$ cat config.mk
export PLATFORM = ihp-sg13g2
export DESIGN_NAME = compare_pipe
export DESIGN_NICKNAME = d
export VERILOG_FILES = /design/src/rtl/compare_pipe.sv
export SDC_FILE = /design/constraint.sdc
export NUM_CORES = 1
export LEC_CHECK = 0
export ABC_CLOCK_PERIOD_IN_PS = 2200
export BUFFER_PORTS_ARGS = -buffer_cell sg13g2_buf_2
export CORE_AREA = 35 35 141 144
export DETAILED_ROUTE_END_ITERATION = 8
export DIE_AREA = 0 0 176 179
export GPL_ROUTABILITY_DRIVEN = 0
export PLACE_DENSITY = 0.78
export SYNTH_ARGS = -nofsm -noshare
export SYNTH_HDL_FRONTEND = slang
export SYNTH_SLANG_ARGS = --single-unit
$ cat constraint.sdc
create_clock -name clk -period 2.2 [get_ports clk]
set_input_delay 0.33 -clock clk [delete_from_list [all_inputs] [get_ports clk]]
set_output_delay 0.33 -clock clk [all_outputs]
set_load 0.02 [all_outputs]
$ cat src/rtl/compare_pipe.sv
// Registered unsigned/signed comparator with running min/max of a and saturating
// gt/eq/lt counters. Statistics follow a two-state tracker that latches the compare mode.
module compare_pipe #(
   parameter int WIDTH = 8,
   parameter int CNT_W = 8
) (
   input  logic             clk,
   input  logic             rst,
   input  logic             in_valid,
   input  logic [WIDTH-1:0] a,
   input  logic [WIDTH-1:0] b,
   input  logic             is_signed,
   input  logic             clr,
   output logic             out_valid,
   output logic [2:0]       flag,
   output logic [2:0]       flag_s,
   output logic [WIDTH-1:0] min_a,
   output logic [WIDTH-1:0] max_a,
   output logic [CNT_W-1:0] gt_cnt,
   output logic [CNT_W-1:0] eq_cnt,
   output logic [CNT_W-1:0] lt_cnt
);

   typedef enum logic {EMPTY, TRACK} state_t;

   localparam logic [CNT_W-1:0] CNT_MAX = {CNT_W{1'b1}};

   state_t     state;
   logic       mode;
   logic [2:0] fu, fs, sel;
   logic       first, md, a_lt_min, a_gt_max;

   function automatic logic [CNT_W-1:0] sat_inc(input logic [CNT_W-1:0] c, input logic en);
      return (en && c != CNT_MAX) ? c + 1'b1 : c;
   endfunction

   always_comb begin
      fu = {a > b, a == b, a < b};
      fs = {$signed(a) > $signed(b), a == b, $signed(a) < $signed(b)};
      // A clear coinciding with a sample restarts tracking on that sample.
      first = (state == EMPTY) || clr;
      md = first ? is_signed : mode;
      sel = md ? fs : fu;
      a_lt_min = md ? ($signed(a) < $signed(min_a)) : (a < min_a);
      a_gt_max = md ? ($signed(a) > $signed(max_a)) : (a > max_a);
   end

   always_ff @(posedge clk) begin
      if (rst) begin
         state     <= EMPTY;
         mode      <= 1'b0;
         out_valid <= 1'b0;
         flag      <= '0;
         flag_s    <= '0;
         min_a     <= '0;
         max_a     <= '0;
         gt_cnt    <= '0;
         eq_cnt    <= '0;
         lt_cnt    <= '0;
      end else begin
         out_valid <= in_valid;
         if (in_valid) begin
            flag   <= fu;
            flag_s <= fs;
            if (first) begin
               state  <= TRACK;
               mode   <= is_signed;
               min_a  <= a;
               max_a  <= a;
               gt_cnt <= CNT_W'(sel[2]);
               eq_cnt <= CNT_W'(sel[1]);
               lt_cnt <= CNT_W'(sel[0]);
            end else begin
               if (a_lt_min) min_a <= a;
               if (a_gt_max) max_a <= a;
               gt_cnt <= sat_inc(gt_cnt, sel[2]);
               eq_cnt <= sat_inc(eq_cnt, sel[1]);
               lt_cnt <= sat_inc(lt_cnt, sel[0]);
            end
         end else if (clr) begin
            state  <= EMPTY;
            min_a  <= '0;
            max_a  <= '0;
            gt_cnt <= '0;
            eq_cnt <= '0;
            lt_cnt <= '0;
         end
      end
   end

endmodule

==> After elaboration in Yosys (flattened, before gate mapping) <==
Cells that the tools add are included.
Widths: inputs -> output; s select.
{ "word_totals": {"ff_bits": 49, "input_bits": 21, "output_inout_bits": 47, "word_cells": 66} }
{ "op_classes": {"add_sub_neg": 3, "magnitude_cmp": 8, "n_eq_ne": 10, "mux": 23, "n_bitwise": 1, "reduce_logical": 11} }
{ "op_table": {"columns": ["operator", "n"], "rows": [
  ["$mux 8", 16],
  ["$gt 8x8->1", 4],
  ["$lt 8x8->1", 4],
  ["$add 8x1->8 const B", 3],
  ["$ne 8x8->1 const B", 3],
  ["$ne 3x2->1 const B", 5],
  ["$reduce_and 2->1", 6],
  ["$eq 8x8->1", 1],
  ["$mux 1", 6],
  ["$logic_and 1x1->1", 3],
  ["$mux 3", 1],
  ["$ne 2x2->1 const B", 1],
  ["$reduce_bool 2->1", 1],
  ["$logic_or 1x1->1", 1],
  ["$not 1->1", 1]
]} }

==> Depth between registers and ports, before layout <==
Gate-level depths: netlist of run 1.
{ "depth": {"word_depth": 8, "depth_mapped": 11, "ltp_nobuf": 8} }

==> Worst setup path before layout of run 1 <==
OpenSTA, ideal clock, no wires.
{ "synth_path": {"path_type": "input port to flip-flop", "start": "input a[0]", "end": "register lt_cnt[5]", "setup_time_ns": 0.118, "arrival_time_ns": 1.538, "required_time_ns": 2.082, "slack_ns": 0.544, "stages": 11, "n_path_buf": 3, "path_cell_list": "buf_16 -> nand2b_1 -> a221oi_1 -> o21ai_1 -> a221oi_1 -> a22oi_1 -> buf_4 -> nand3b_1 -> buf_4 -> nor4_2 -> a21o_1"} }
{ "synth_via": {"elab_chain_cells": 5, "elab_cells_between_ends": 6, "classes_between": "order compare (2); eq/ne (1); mux (1); reduce/logical (2)"} }
{ "synth_lines": {"columns": ["element", "line_no", "rtl"], "rows": [
  ["start: declaration", "10", "input logic [WIDTH-1:0] a,"],
  ["$lt 8x8->1 (on tied branches)", "38, 39", null],
  ["$mux 3 *", "43", "sel = md ? fs : fu;"],
  ["$logic_and 1x1->1 *", "34", "return (en && c != CNT_MAX) ? c + 1'b1 : c;"],
  ["$ne 3x2->1 (no source line) *", null, null],
  ["$reduce_and 2->1 (no source line) *", null, null],
  ["end signal: assignment", "72", "lt_cnt <= CNT_W'(sel[0]);"],
  ["end signal: assignment", "78", "lt_cnt <= sat_inc(lt_cnt, sel[0]);"],
  ["end: declaration", "21", "output logic [CNT_W-1:0] lt_cnt"]
]} }
Every way passes the cells marked *; elsewhere a longest branch is shown, timed or not.
A chain may end at the register's enable or synchronous reset.

==> Worst setup path in the final report of run 1 <==
Ends and elaborated chain as after synthesis.

==> results of run 1 <==
-- power by group through the flow --
stage	logic [mW]	registers (mW)	clock network [mW]
global route	0.269	1.22	0.384
floorplan	0.174	1.25	0
global placement	0.236	1.24	0
CTS	0.243	1.22	0.360
finish	0.243	1.22	0.345
detailed placement	0.242	1.24	0
-- sequential cells by signal, summed over array words and instances, names as in the netlist --
| name | flops |
|---|---|
| out_valid | 1 |
| flag | 3 |
| eq_cnt | 8 |
| mode | 1 |
| lt_cnt | 8 |
| gt_cnt | 8 |
| state | 1 |
| min_a | 8 |
| flag_s | 2 |
| max_a | 8 |
-- synthesized netlist by cell type --
cell type / instances
nor4_1: 10
nand2b_1: 18
inv_1: 23
nand4_1: 7
xnor2_1: 2
a21oi_2: 1
tiehi: 1
dfrbpq_1: 48
nand2_1: 33
xor2_1: 7
o21ai_1: 45
nand3b_1: 7
or2_1: 2
a221oi_1: 6
or3_1: 2
buf_2: 5
and3_1: 2
buf_8: 3
a21o_1: 19
nor2_2: 2
nor3_1: 21
buf_16: 1
buf_4: 8
buf_1: 14
or4_1: 1
nor2b_1: 25
a21oi_1: 35
and2_1: 12
and4_1: 4
nor2_1: 35
a22oi_1: 6
mux2_1: 9
nand3_1: 10
nor4_2: 1
-- stage by stage --
step / util [%] / setup WS [ns] / cell area, um2
after floorplan: - / 0.5444 / 6365
after global placement: 60.39 / 0.2280 / 6750
after detailed placement: 60.39 / 0.1658 / 6750
after CTS: 61.56 / 0.4042 / 6880
after global routing: 61.56 / 0.2798 / 6880
final: 61.56 / 0.3656 / 6880
-- kinds of logic (layout without fill, tap and decap cells) --
kind of cell | count (synthesis) | count (layout) | synth area share [%]
and+or+nand+nor | 192 | 192 | 28.77
AOI/OAI and AO/OA | 112 | 112 | 18.82
buffers and inverters | 54 | 120 | 8.374
DFF | 48 | 48 | 39.04
xor gates and xnor gates | 9 | 9 | 2.169
muxes | 9 | 9 | 2.711
other | 1 | 48 | 0.1205
-- area by class of cell --
cell class | count | area (um2)
sequential | 48 | 2351
multi-input combinational | 322 | 3161
inverter | 23 | 125.2
timing repair buffer | 88 | 763.9
tie | 48 | 348.4
clock buffer | 9 | 130.6
fill | 629 | 4297
-- path summary, 6_finish.rpt --
| kind | from | end | slack (ns) | depth (start not counted) |
|---|---|---|---|---|
| worst max-delay path | a[0] | lt_cnt[5] | 0.37 | 9 |
| worst min-delay path | rst | gt_cnt[1] | 0.28 | 2 |
| worst max register to register | eq_cnt[0] | eq_cnt[6] | 0.59 | 9 |
| worst min register to register | eq_cnt[7] | eq_cnt[7] | 0.30 | 2 |
-- layout by cell type, fill, tap and decap left out, types with 2 or more instances in the layout --
master and n:
nor4_1 10, xor2_1 7, and2_1 12, nand4_1 7
and4_1 4, nand2b_1 18, nand3_1 10, nor2_2 2
and3_1 2, buf_4 9, dfrbpq_1 48, tiehi 48
or3_1 2, a221oi_1 6, buf_1 19, nor2b_1 25
a21oi_1 35, a22oi_1 6, nand3b_1 7, inv_1 23
o21ai_1 45, nor3_1 21, xnor2_1 2, or2_1 2
mux2_1 9, nand2_1 33, buf_2 69, nor2_1 35
a21o_1 19
-- routing by layer --
metal	vias up	global-route usage (%)
Metal1	1683	-
Metal2	1476	15.70
Metal3	108	8.441
Metal4	0	0.2267
Metal5	-	0
==> results.md, run 1 <==
- Final period utilization: 83.38%
- Max_cap viols: 0
- PortBufs: 67
- Post-layout min period: 1.834 ns
- Fin cells: 538
- Layout Skew: 0.008514 ns
- Worst Path Required: 2.32 ns
- Overall power: 1.813 mW
- DR WL Metal4: 760 um
- Routed Metal2 length: 7248 um
- Worst hold path class: in2reg
- Worst-Skew Late Latency: 0.24 ns
- Inserted Diodes: 0
- Vias/cell: 6.072
- DIE WIDTH: 176 um
- Static Leakage: 292.0 nW
- TAP cells: 0
- Initial DRC Count: 186
- Total Routed Length: 13700 um
- CTS sink count: 48
- Core box area: 11180 um2
- Fin. max-slew vios: 0
- Worst path top cell family by delay: compound AO/OA/AOI/OAI gates
- Gate power share: 13.4%
- Setup TNS: 0 ns
- Initial Util: 53.90%
- Crit path cell chain: buf_2 > nand2b_1 > a221oi_1 > o21ai_1 > a221oi_1 > a22oi_1 > o21ai_1 > o21ai_1 > a21o_1
- Flops & latches, synth: 48
- Initial antenna violation count: 0
- Synth area leader: dfrbpq_1
- Yosys warns: 1
- Final ANT Viol Nets: 0
- Syn avg cell area: 14.17 um2
- I/O pin count: 68
- Sw Share: 19.69%
- Max Freq: 0.5451 GHz
- Critical path startpoint category: primary input
- Status: completed
- Worst Max-Slew Pin Slew: 0.3990 ns
- First-pass GRT wire length: 21180 um
- Sw power: 0.3569 mW
- Clock transition at the registers of the reported paths: 0.04 ns
- Slew headroom: 84.09%
- DR WL/cell: 25.46 um
- Share of layout cells above drive strength 1: 15.24%
- Final hold violations: 0
- Drt drc: 0
- Pins over their fanout limit: 0
- Vias: 3267
- Die Ht: 179 um
- Critical path fanouts, max: 7
- Mapped cell area: 6024 um2
- CTS Buf Count: 9
- RSZ-0062 raised after global routing: no
- Max incr delay on CP: 0.34 ns
- Highest routed layer: Metal4
- Placed cells: 529
- Post-synthesis sequential area ratio: 39.04%
- Worst path bufs/invs: 1
- Yosys cell types: 34
- GRT Residual Overflow: 0
- Internal power: 1.455 mW
- Dpl hpwl: 11300 um
- WL Metal3: 5690 um
- Largest net degree at the start of global routing: 9
- Slowest cell on crit path: a221oi_1
- Post-CTS Hold Buffers: 0
- Max VDD drop: 2.432 mV
- Worst setup path category: in2reg
- Root Buffer: buf_4
- CTS tree: built
- Top cells by area, synth: dfrbpq_1 (39%), o21ai_1 (6.8%), a21oi_1 (5.3%), nor2_1 (4.2%), a21o_1 (4.0%)
- Layout area overhead: 14.22%
- Hold slack: 0.2834 ns
- Post-cts gate resize count: 0
- Final nets: 561
- CP Capture Type: flip-flop
- Most frequent CP cell: o21ai_1
- Setup violations, final: 0
- 1st-pass router iterations: 4
- Flop pwr share: 67.5%
- GRT Overall Usage: 5.874%
- Cells after synthesis: 425
- Power Density: 263.4 nW/um2
- CTS H-tree lvls: 3
- Post-synth top area share: 39.04%
- Clock power share: 19.1%
- Critical Path AT: 1.95 ns
- Vias in the first global route: 3118
- FP Rows: 28
- Clk buf depth: 2
- Die area: 31500 um2
- Post-CTS Setup Inserts: 0
Note: power is estimated with default switching activity, not from simulation.
==> inputs of run 2 (changes only) <==
--- a/config.mk
+++ b/config.mk
@@ -5,11 +5,11 @@
 export SDC_FILE = /design/constraint.sdc
 export NUM_CORES = 1
 export LEC_CHECK = 0
-export ABC_CLOCK_PERIOD_IN_PS = 2200
+export ABC_CLOCK_PERIOD_IN_PS = 1500
 export BUFFER_PORTS_ARGS = -buffer_cell sg13g2_buf_2
-export CORE_AREA = 35 35 141 144
+export CORE_AREA = 35 35 144 147
 export DETAILED_ROUTE_END_ITERATION = 8
-export DIE_AREA = 0 0 176 179
+export DIE_AREA = 0 0 179 182
 export GPL_ROUTABILITY_DRIVEN = 0
 export PLACE_DENSITY = 0.78
 export SYNTH_ARGS = -nofsm -noshare
==> constraint.sdc (replaced) <==
create_clock -name clk -period 1.5 [get_ports clk]
set_input_delay 0.225 -clock clk [delete_from_list [all_inputs] [get_ports clk]]
set_output_delay 0.225 -clock clk [all_outputs]
set_load 0.02 [all_outputs]
==> run 2 against run 1 <==
The flow now finishes with violations (negative setup slack). Power grew 50%. Largest power group unchanged. Worst hold slack got worse by 0.094 ns. Via count up 6.8%. Final cell count is 15% higher. Clock-buffer cell count did not move. Critical endpoint is now lt_cnt[3]. Clock power grew 45%. Critical path type unchanged.
==> results.md, run 2 (synthesis gave the netlist of run 1 again) <==
- Overall power: 2.725 mW
- Largest net degree at the start of global routing: 9
- PortBufs: 67
- Worst path bufs/invs: 3
- Max VDD drop: 7.388 mV
- Fin cells: 620
- Post-route cell area: 7691 um2
- Initial Util: 52.23%
- Layout area overhead: 27.68%
- Hold slack: 0.1891 ns
- Total Routed Length: 14490 um
- GRT Overall Usage: 5.747%
- DR WL Metal4: 660 um
- Final period utilization: 100.7%
- Final ANT Viol Nets: 0
- Setup ws final: -0.01000 ns
- Fin. max-slew vios: 0
- Inserted Diodes: 0
- Share of layout cells above drive strength 1: 18.87%
- Worst Path Required: 1.62 ns
- Vias in the first global route: 3348
- Crit path cell chain: buf_16 > nand2b_1 > a221oi_1 > buf_2 > o21ai_1 > a221oi_1 > a22oi_1 > o21ai_1 > buf_2 > o21ai_1 > a21o_1
- I/O pin count: 68
- Worst setup path category: in2reg
- Cell Area, Placed: 7290 um2
- Max Freq: 0.6623 GHz
- Root Buffer: buf_4
- Drt drc: 0
- 1st-pass router iterations: 4
- Final nets: 643
- Slew headroom: 86.39%
- Post-layout min period: 1.510 ns
- Final hold violations: 0
- Place WS: -0.2630 ns
- Vias/cell: 5.627
- Most common cell after layout, fill and taps aside: buf_1
- Worst path top cell family by delay: compound AO/OA/AOI/OAI gates
- Initial DRC Count: 200
- FP Rows: 28
- Max_cap viols: 0
- Critical path fanouts, max: 6
- CTS sink count: 48
- Power Density: 354.4 nW/um2
- Worst-Skew Late Latency: 0.23 ns
- Setup TNS: -0.01347 ns
- Dpl hpwl: 11870 um
- Failing checks: negative setup slack
- Static Leakage: 274.7 nW
- CP Capture Type: flip-flop
- Slowest cell on crit path: a221oi_1
- Routed Metal2 length: 7695 um
- Core box area: 11530 um2
- Die Ht: 182 um
- Worst hold path class: in2reg
- CTS Buf Count: 9
- Fin util: 66.69%
- TAP cells: 0
- Layout Skew: 0.005387 ns
- Most frequent CP cell: o21ai_1
- Post-CTS Hold Buffers: 0
- Critical Path AT: 1.63 ns
- DR WL/cell: 23.37 um
- GRT Residual Overflow: 0
- WL Metal3: 6132 um
- Vias: 3489
- Setup violations, final: 2
- FILL cells: 621
- RSZ-0062 raised after global routing: yes
- Commonest non-fill, non-tap cells in the layout: buf_1 (86), buf_2 (78), tiehi (48)
- CTS H-tree lvls: 3
- Worst Max-Slew Pin Slew: 0.3413 ns
- Clock transition at the registers of the reported paths: 0.05 ns
- DIE WIDTH: 179 um
- Die area: 32580 um2
- Critical path startpoint category: primary input
- Placed cells: 598
- Initial antenna violation count: 0
- CTS tree: built
- Max incr delay on CP: 0.24 ns
- First-pass GRT wire length: 21660 um
- Pins over their fanout limit: 0
- Clk buf depth: 2
- Status: finished with violations
[run 2: path summary, 6_finish.rpt]
check,from,endpoint,slack [ns],cells past startpoint
worst max-delay path,a[1],lt_cnt[3],-0.01,11
worst min-delay path,is_signed,mode,0.19,3
worst max register to register,eq_cnt[3],eq_cnt[7],0.11,10
worst min register to register,gt_cnt[7],gt_cnt[7],0.33,2
[run 2: power breakdown]
part / switching [mW] / total [mW] / internal [mW]
registers: 0.0208 / 1.80 / 1.77
clock network: 0.278 / 0.499 / 0.221
logic: 0.238 / 0.431 / 0.193
[run 2: cell type report]
type | count | area [um2] | share of cell area (%)
multi-input combinational | 322 | 3246 | 42.20
tie | 48 | 348.4 | 4.529
sequential | 48 | 2364 | 30.74
inverter | 23 | 125.2 | 1.628
clock buffer | 9 | 130.6 | 1.699
timing repair buffer | 170 | 1477 | 19.20
[run 2: worst min-delay path, cell delays in order]
cell and delay, ns:
buf_2 0.06, nand3_1 0.04, a21oi_1 0.06
[run 2: layer usage]
metal | vias up | track usage [%] | share of wire (%)
Metal1 | 1852 | - | -
Metal2 | 1544 | 14.53 | 53
Metal3 | 93 | 8.791 | 42
Metal4 | 0 | 0.2129 | 4.6
Metal5 | - | 0 | 0
[run 2: timing repair]
action	CTS	global route
pin swaps	0	27
endpoints found under the hold margin	0	0
setup buffers	0	13
resized for setup	2	26
endpoints found under the setup margin	8	30
==> inputs of run 3 (changes only) <==
--- a/config.mk
+++ b/config.mk
@@ -12,6 +12,7 @@
 export DIE_AREA = 0 0 179 182
 export GPL_ROUTABILITY_DRIVEN = 0
 export PLACE_DENSITY = 0.78
+export RECOVER_POWER = 25
 export SYNTH_ARGS = -nofsm -noshare
 export SYNTH_HDL_FRONTEND = slang
 export SYNTH_SLANG_ARGS = --single-unit
==> run 3 against run 2 <==
Core utilization down 0.28 points. The run now ends clean. Clock-buffer cell count unchanged. Design area shrank 0.42%. Worst setup slack better by 0.013 ns. Via count rose by 0.97%. Largest power group unchanged. Register-to-register slack is essentially flat. Combinational power barely moved. Clock skew barely moved. Global-route usage is the same. Critical path depth unchanged. Sequential share of layout area grew 0.13 points.
==> results.md, run 3 (synthesis gave the netlist of run 1 again) <==
- Worst setup path category: in2reg
- Clk buf depth: 2
- CTS H-tree lvls: 3
- DR WL Metal4: 680 um
- Reg2reg path depth: 10
- Flop pwr share: 66.0%
- Root Buffer: buf_4
- Fin. max-slew vios: 0
- Sw Share: 19.64%
- Post-route cell area: 7659 um2
- Vias: 3523
- Vias/cell: 5.682
- Fin cells: 620
- Static Leakage: 274.8 nW
- Max Freq: 0.6680 GHz
- RR Endpoint: eq_cnt[7]
- Total Routed Length: 14460 um
- PortBufs: 67
- Largest net degree at the start of global routing: 9
- Drt drc: 0
- Vias in the first global route: 3348
- Gate power share: 15.7%
- DIE WIDTH: 179 um
- Initial DRC Count: 210
- Layout area overhead: 27.14%
- Commonest non-fill, non-tap cells in the layout: buf_1 (104), buf_2 (60), tiehi (48)
- Max VDD drop: 7.226 mV
- Worst Hold Launch: is_signed
- Routed Metal2 length: 7633 um
- FILL cells: 629
- Inserted Diodes: 0
- Status: completed
- Most common cell after layout, fill and taps aside: buf_1
- Power Density: 355.0 nW/um2
- GRT Overall Usage: 5.747%
- TAP cells: 0
- Area of the multi-input gates: 3246 um2
- Layout Skew: 0.005442 ns
- RSZ-0062 raised after global routing: yes
- Internal power: 2.184 mW
- Dpl hpwl: 11870 um
- DR WL/cell: 23.32 um
- Final nets: 643
- Pins over their fanout limit: 0
- Placed cells: 598
- Max_cap viols: 0
- 1st-pass router iterations: 4
- Final period utilization: 99.79%
- Area occupied by registers: 2364 um2
- Critical path startpoint category: primary input
- Hold path cells: 3
- Final ANT Viol Nets: 0
- WL Metal3: 6073 um
- CTS tree: built
- Clock power share: 18.3%
- Reg-to-Reg Start: eq_cnt[3]
- Die area: 32580 um2
- Worst hold path class: in2reg
- Final hold violations: 0
- Worst Path Required: 1.62 ns
- Hold Path End: mode
- Setup ws final: 0.003083 ns
- Core box area: 11530 um2
- CP Capture Type: flip-flop
- First-pass GRT wire length: 21660 um
- Critical path fanouts, max: 6
- Critical Path AT: 1.62 ns
- Die Ht: 182 um
- FP Rows: 28
- CTS Buf Count: 9
- Worst Max-Slew Pin Slew: 0.3409 ns
- I/O pin count: 68
- Initial antenna violation count: 0
- Worst-Skew Late Latency: 0.23 ns
- Post-layout min period: 1.497 ns
- Place WS: -0.2630 ns
- Setup violations, final: 0
- Clock transition at the registers of the reported paths: 0.05 ns
- Slew headroom: 86.40%
- CTS sink count: 48
- Share of layout cells above drive strength 1: 15.97%
- Initial Util: 52.23%
- GRT Residual Overflow: 0
- FF-to-FF setup slack: 0.10 ns
- Sw power: 0.5338 mW
- Cell Area, Placed: 7290 um2
[run 3: cell types whose count changed in the layout (fill, tap and decap cells not counted)]
cell	delta
buf_1	+18
buf_2	-18
[run 3: worst max-delay path by stage]
stage	slack (ns)	start	endpoint	depth (start not counted)
2_1_floorplan	-0.04	a[0]	lt_cnt[5]	11
3_3_place_gp	-0.20	a[0]	max_a[7]	11
3_5_place_dp	-0.26	a[1]	max_a[5]	11
4_1_cts	0.007	a[1]	max_a[1]	11
5_1_grt	-0.14	a[1]	lt_cnt[3]	11
6_report	0.003	a[1]	lt_cnt[3]	11
[run 3: repair_timing]
| item | in CTS | in global routing |
|---|---|---|
| gates resized for setup | 2 | 26 |
| endpoints found under the hold margin | 0 | 0 |
| setup buffers | 0 | 13 |
| pin swaps | 0 | 27 |
| setup endpoints to repair | 8 | 30 |
| hold buffers | 0 | 0 |
[run 3: cell type report]
type,instances,area share (%)
multi-input cells,322,42.38
clock buffers,9,1.706
tie cells,48,4.549
flip-flops and latches,48,30.87
inverters,23,1.635
repair buffers,170,18.86
[run 3: per-layer routing]
metal | track usage [%] | up-vias | part of all wire [%]
Metal5 | 0 | - | 0.50
Metal1 | - | 1851 | -
Metal4 | 0.2129 | 5 | 4.7
Metal3 | 8.791 | 97 | 42
Metal2 | 14.53 | 1570 | 53
[run 3: stage by stage]
| step | utilization (%) | TNS, ns | power [mW] | hold WS (ns) |
|---|---|---|---|---|
| after floorplan | - | -0.2082 | 2.088 | 0.3053 |
| after global placement | 63.22 | -5.214 | 2.206 | 0.2884 |
| after detailed placement | 63.22 | -7.115 | 2.217 | 0.3162 |
| after CTS | 64.44 | 0 | 2.712 | 0.1758 |
| after global routing | 66.41 | -1.109 | 2.824 | 0.1806 |
| final | 66.41 | 0 | 2.718 | 0.1924 |
[run 3: power by group through the flow]
stage / logic [mW] / clock network, mW / registers (mW)
3_5_place_dp: 0.401 / 0 / 1.82
6_report: 0.428 / 0.496 / 1.79
2_1_floorplan: 0.256 / 0 / 1.83
3_3_place_gp: 0.391 / 0 / 1.82
5_1_grt: 0.469 / 0.560 / 1.80
4_1_cts: 0.403 / 0.517 / 1.79
[run 3: worst max-delay path, cell delays in order]
cell      delay (ns)
buf_16          0.06
nand2b_1        0.08
a221oi_1        0.14
buf_2           0.12
o21ai_1         0.08
a221oi_1        0.23
a22oi_1         0.22
o21ai_1         0.13
buf_2           0.14
o21ai_1         0.07
a21o_1          0.12
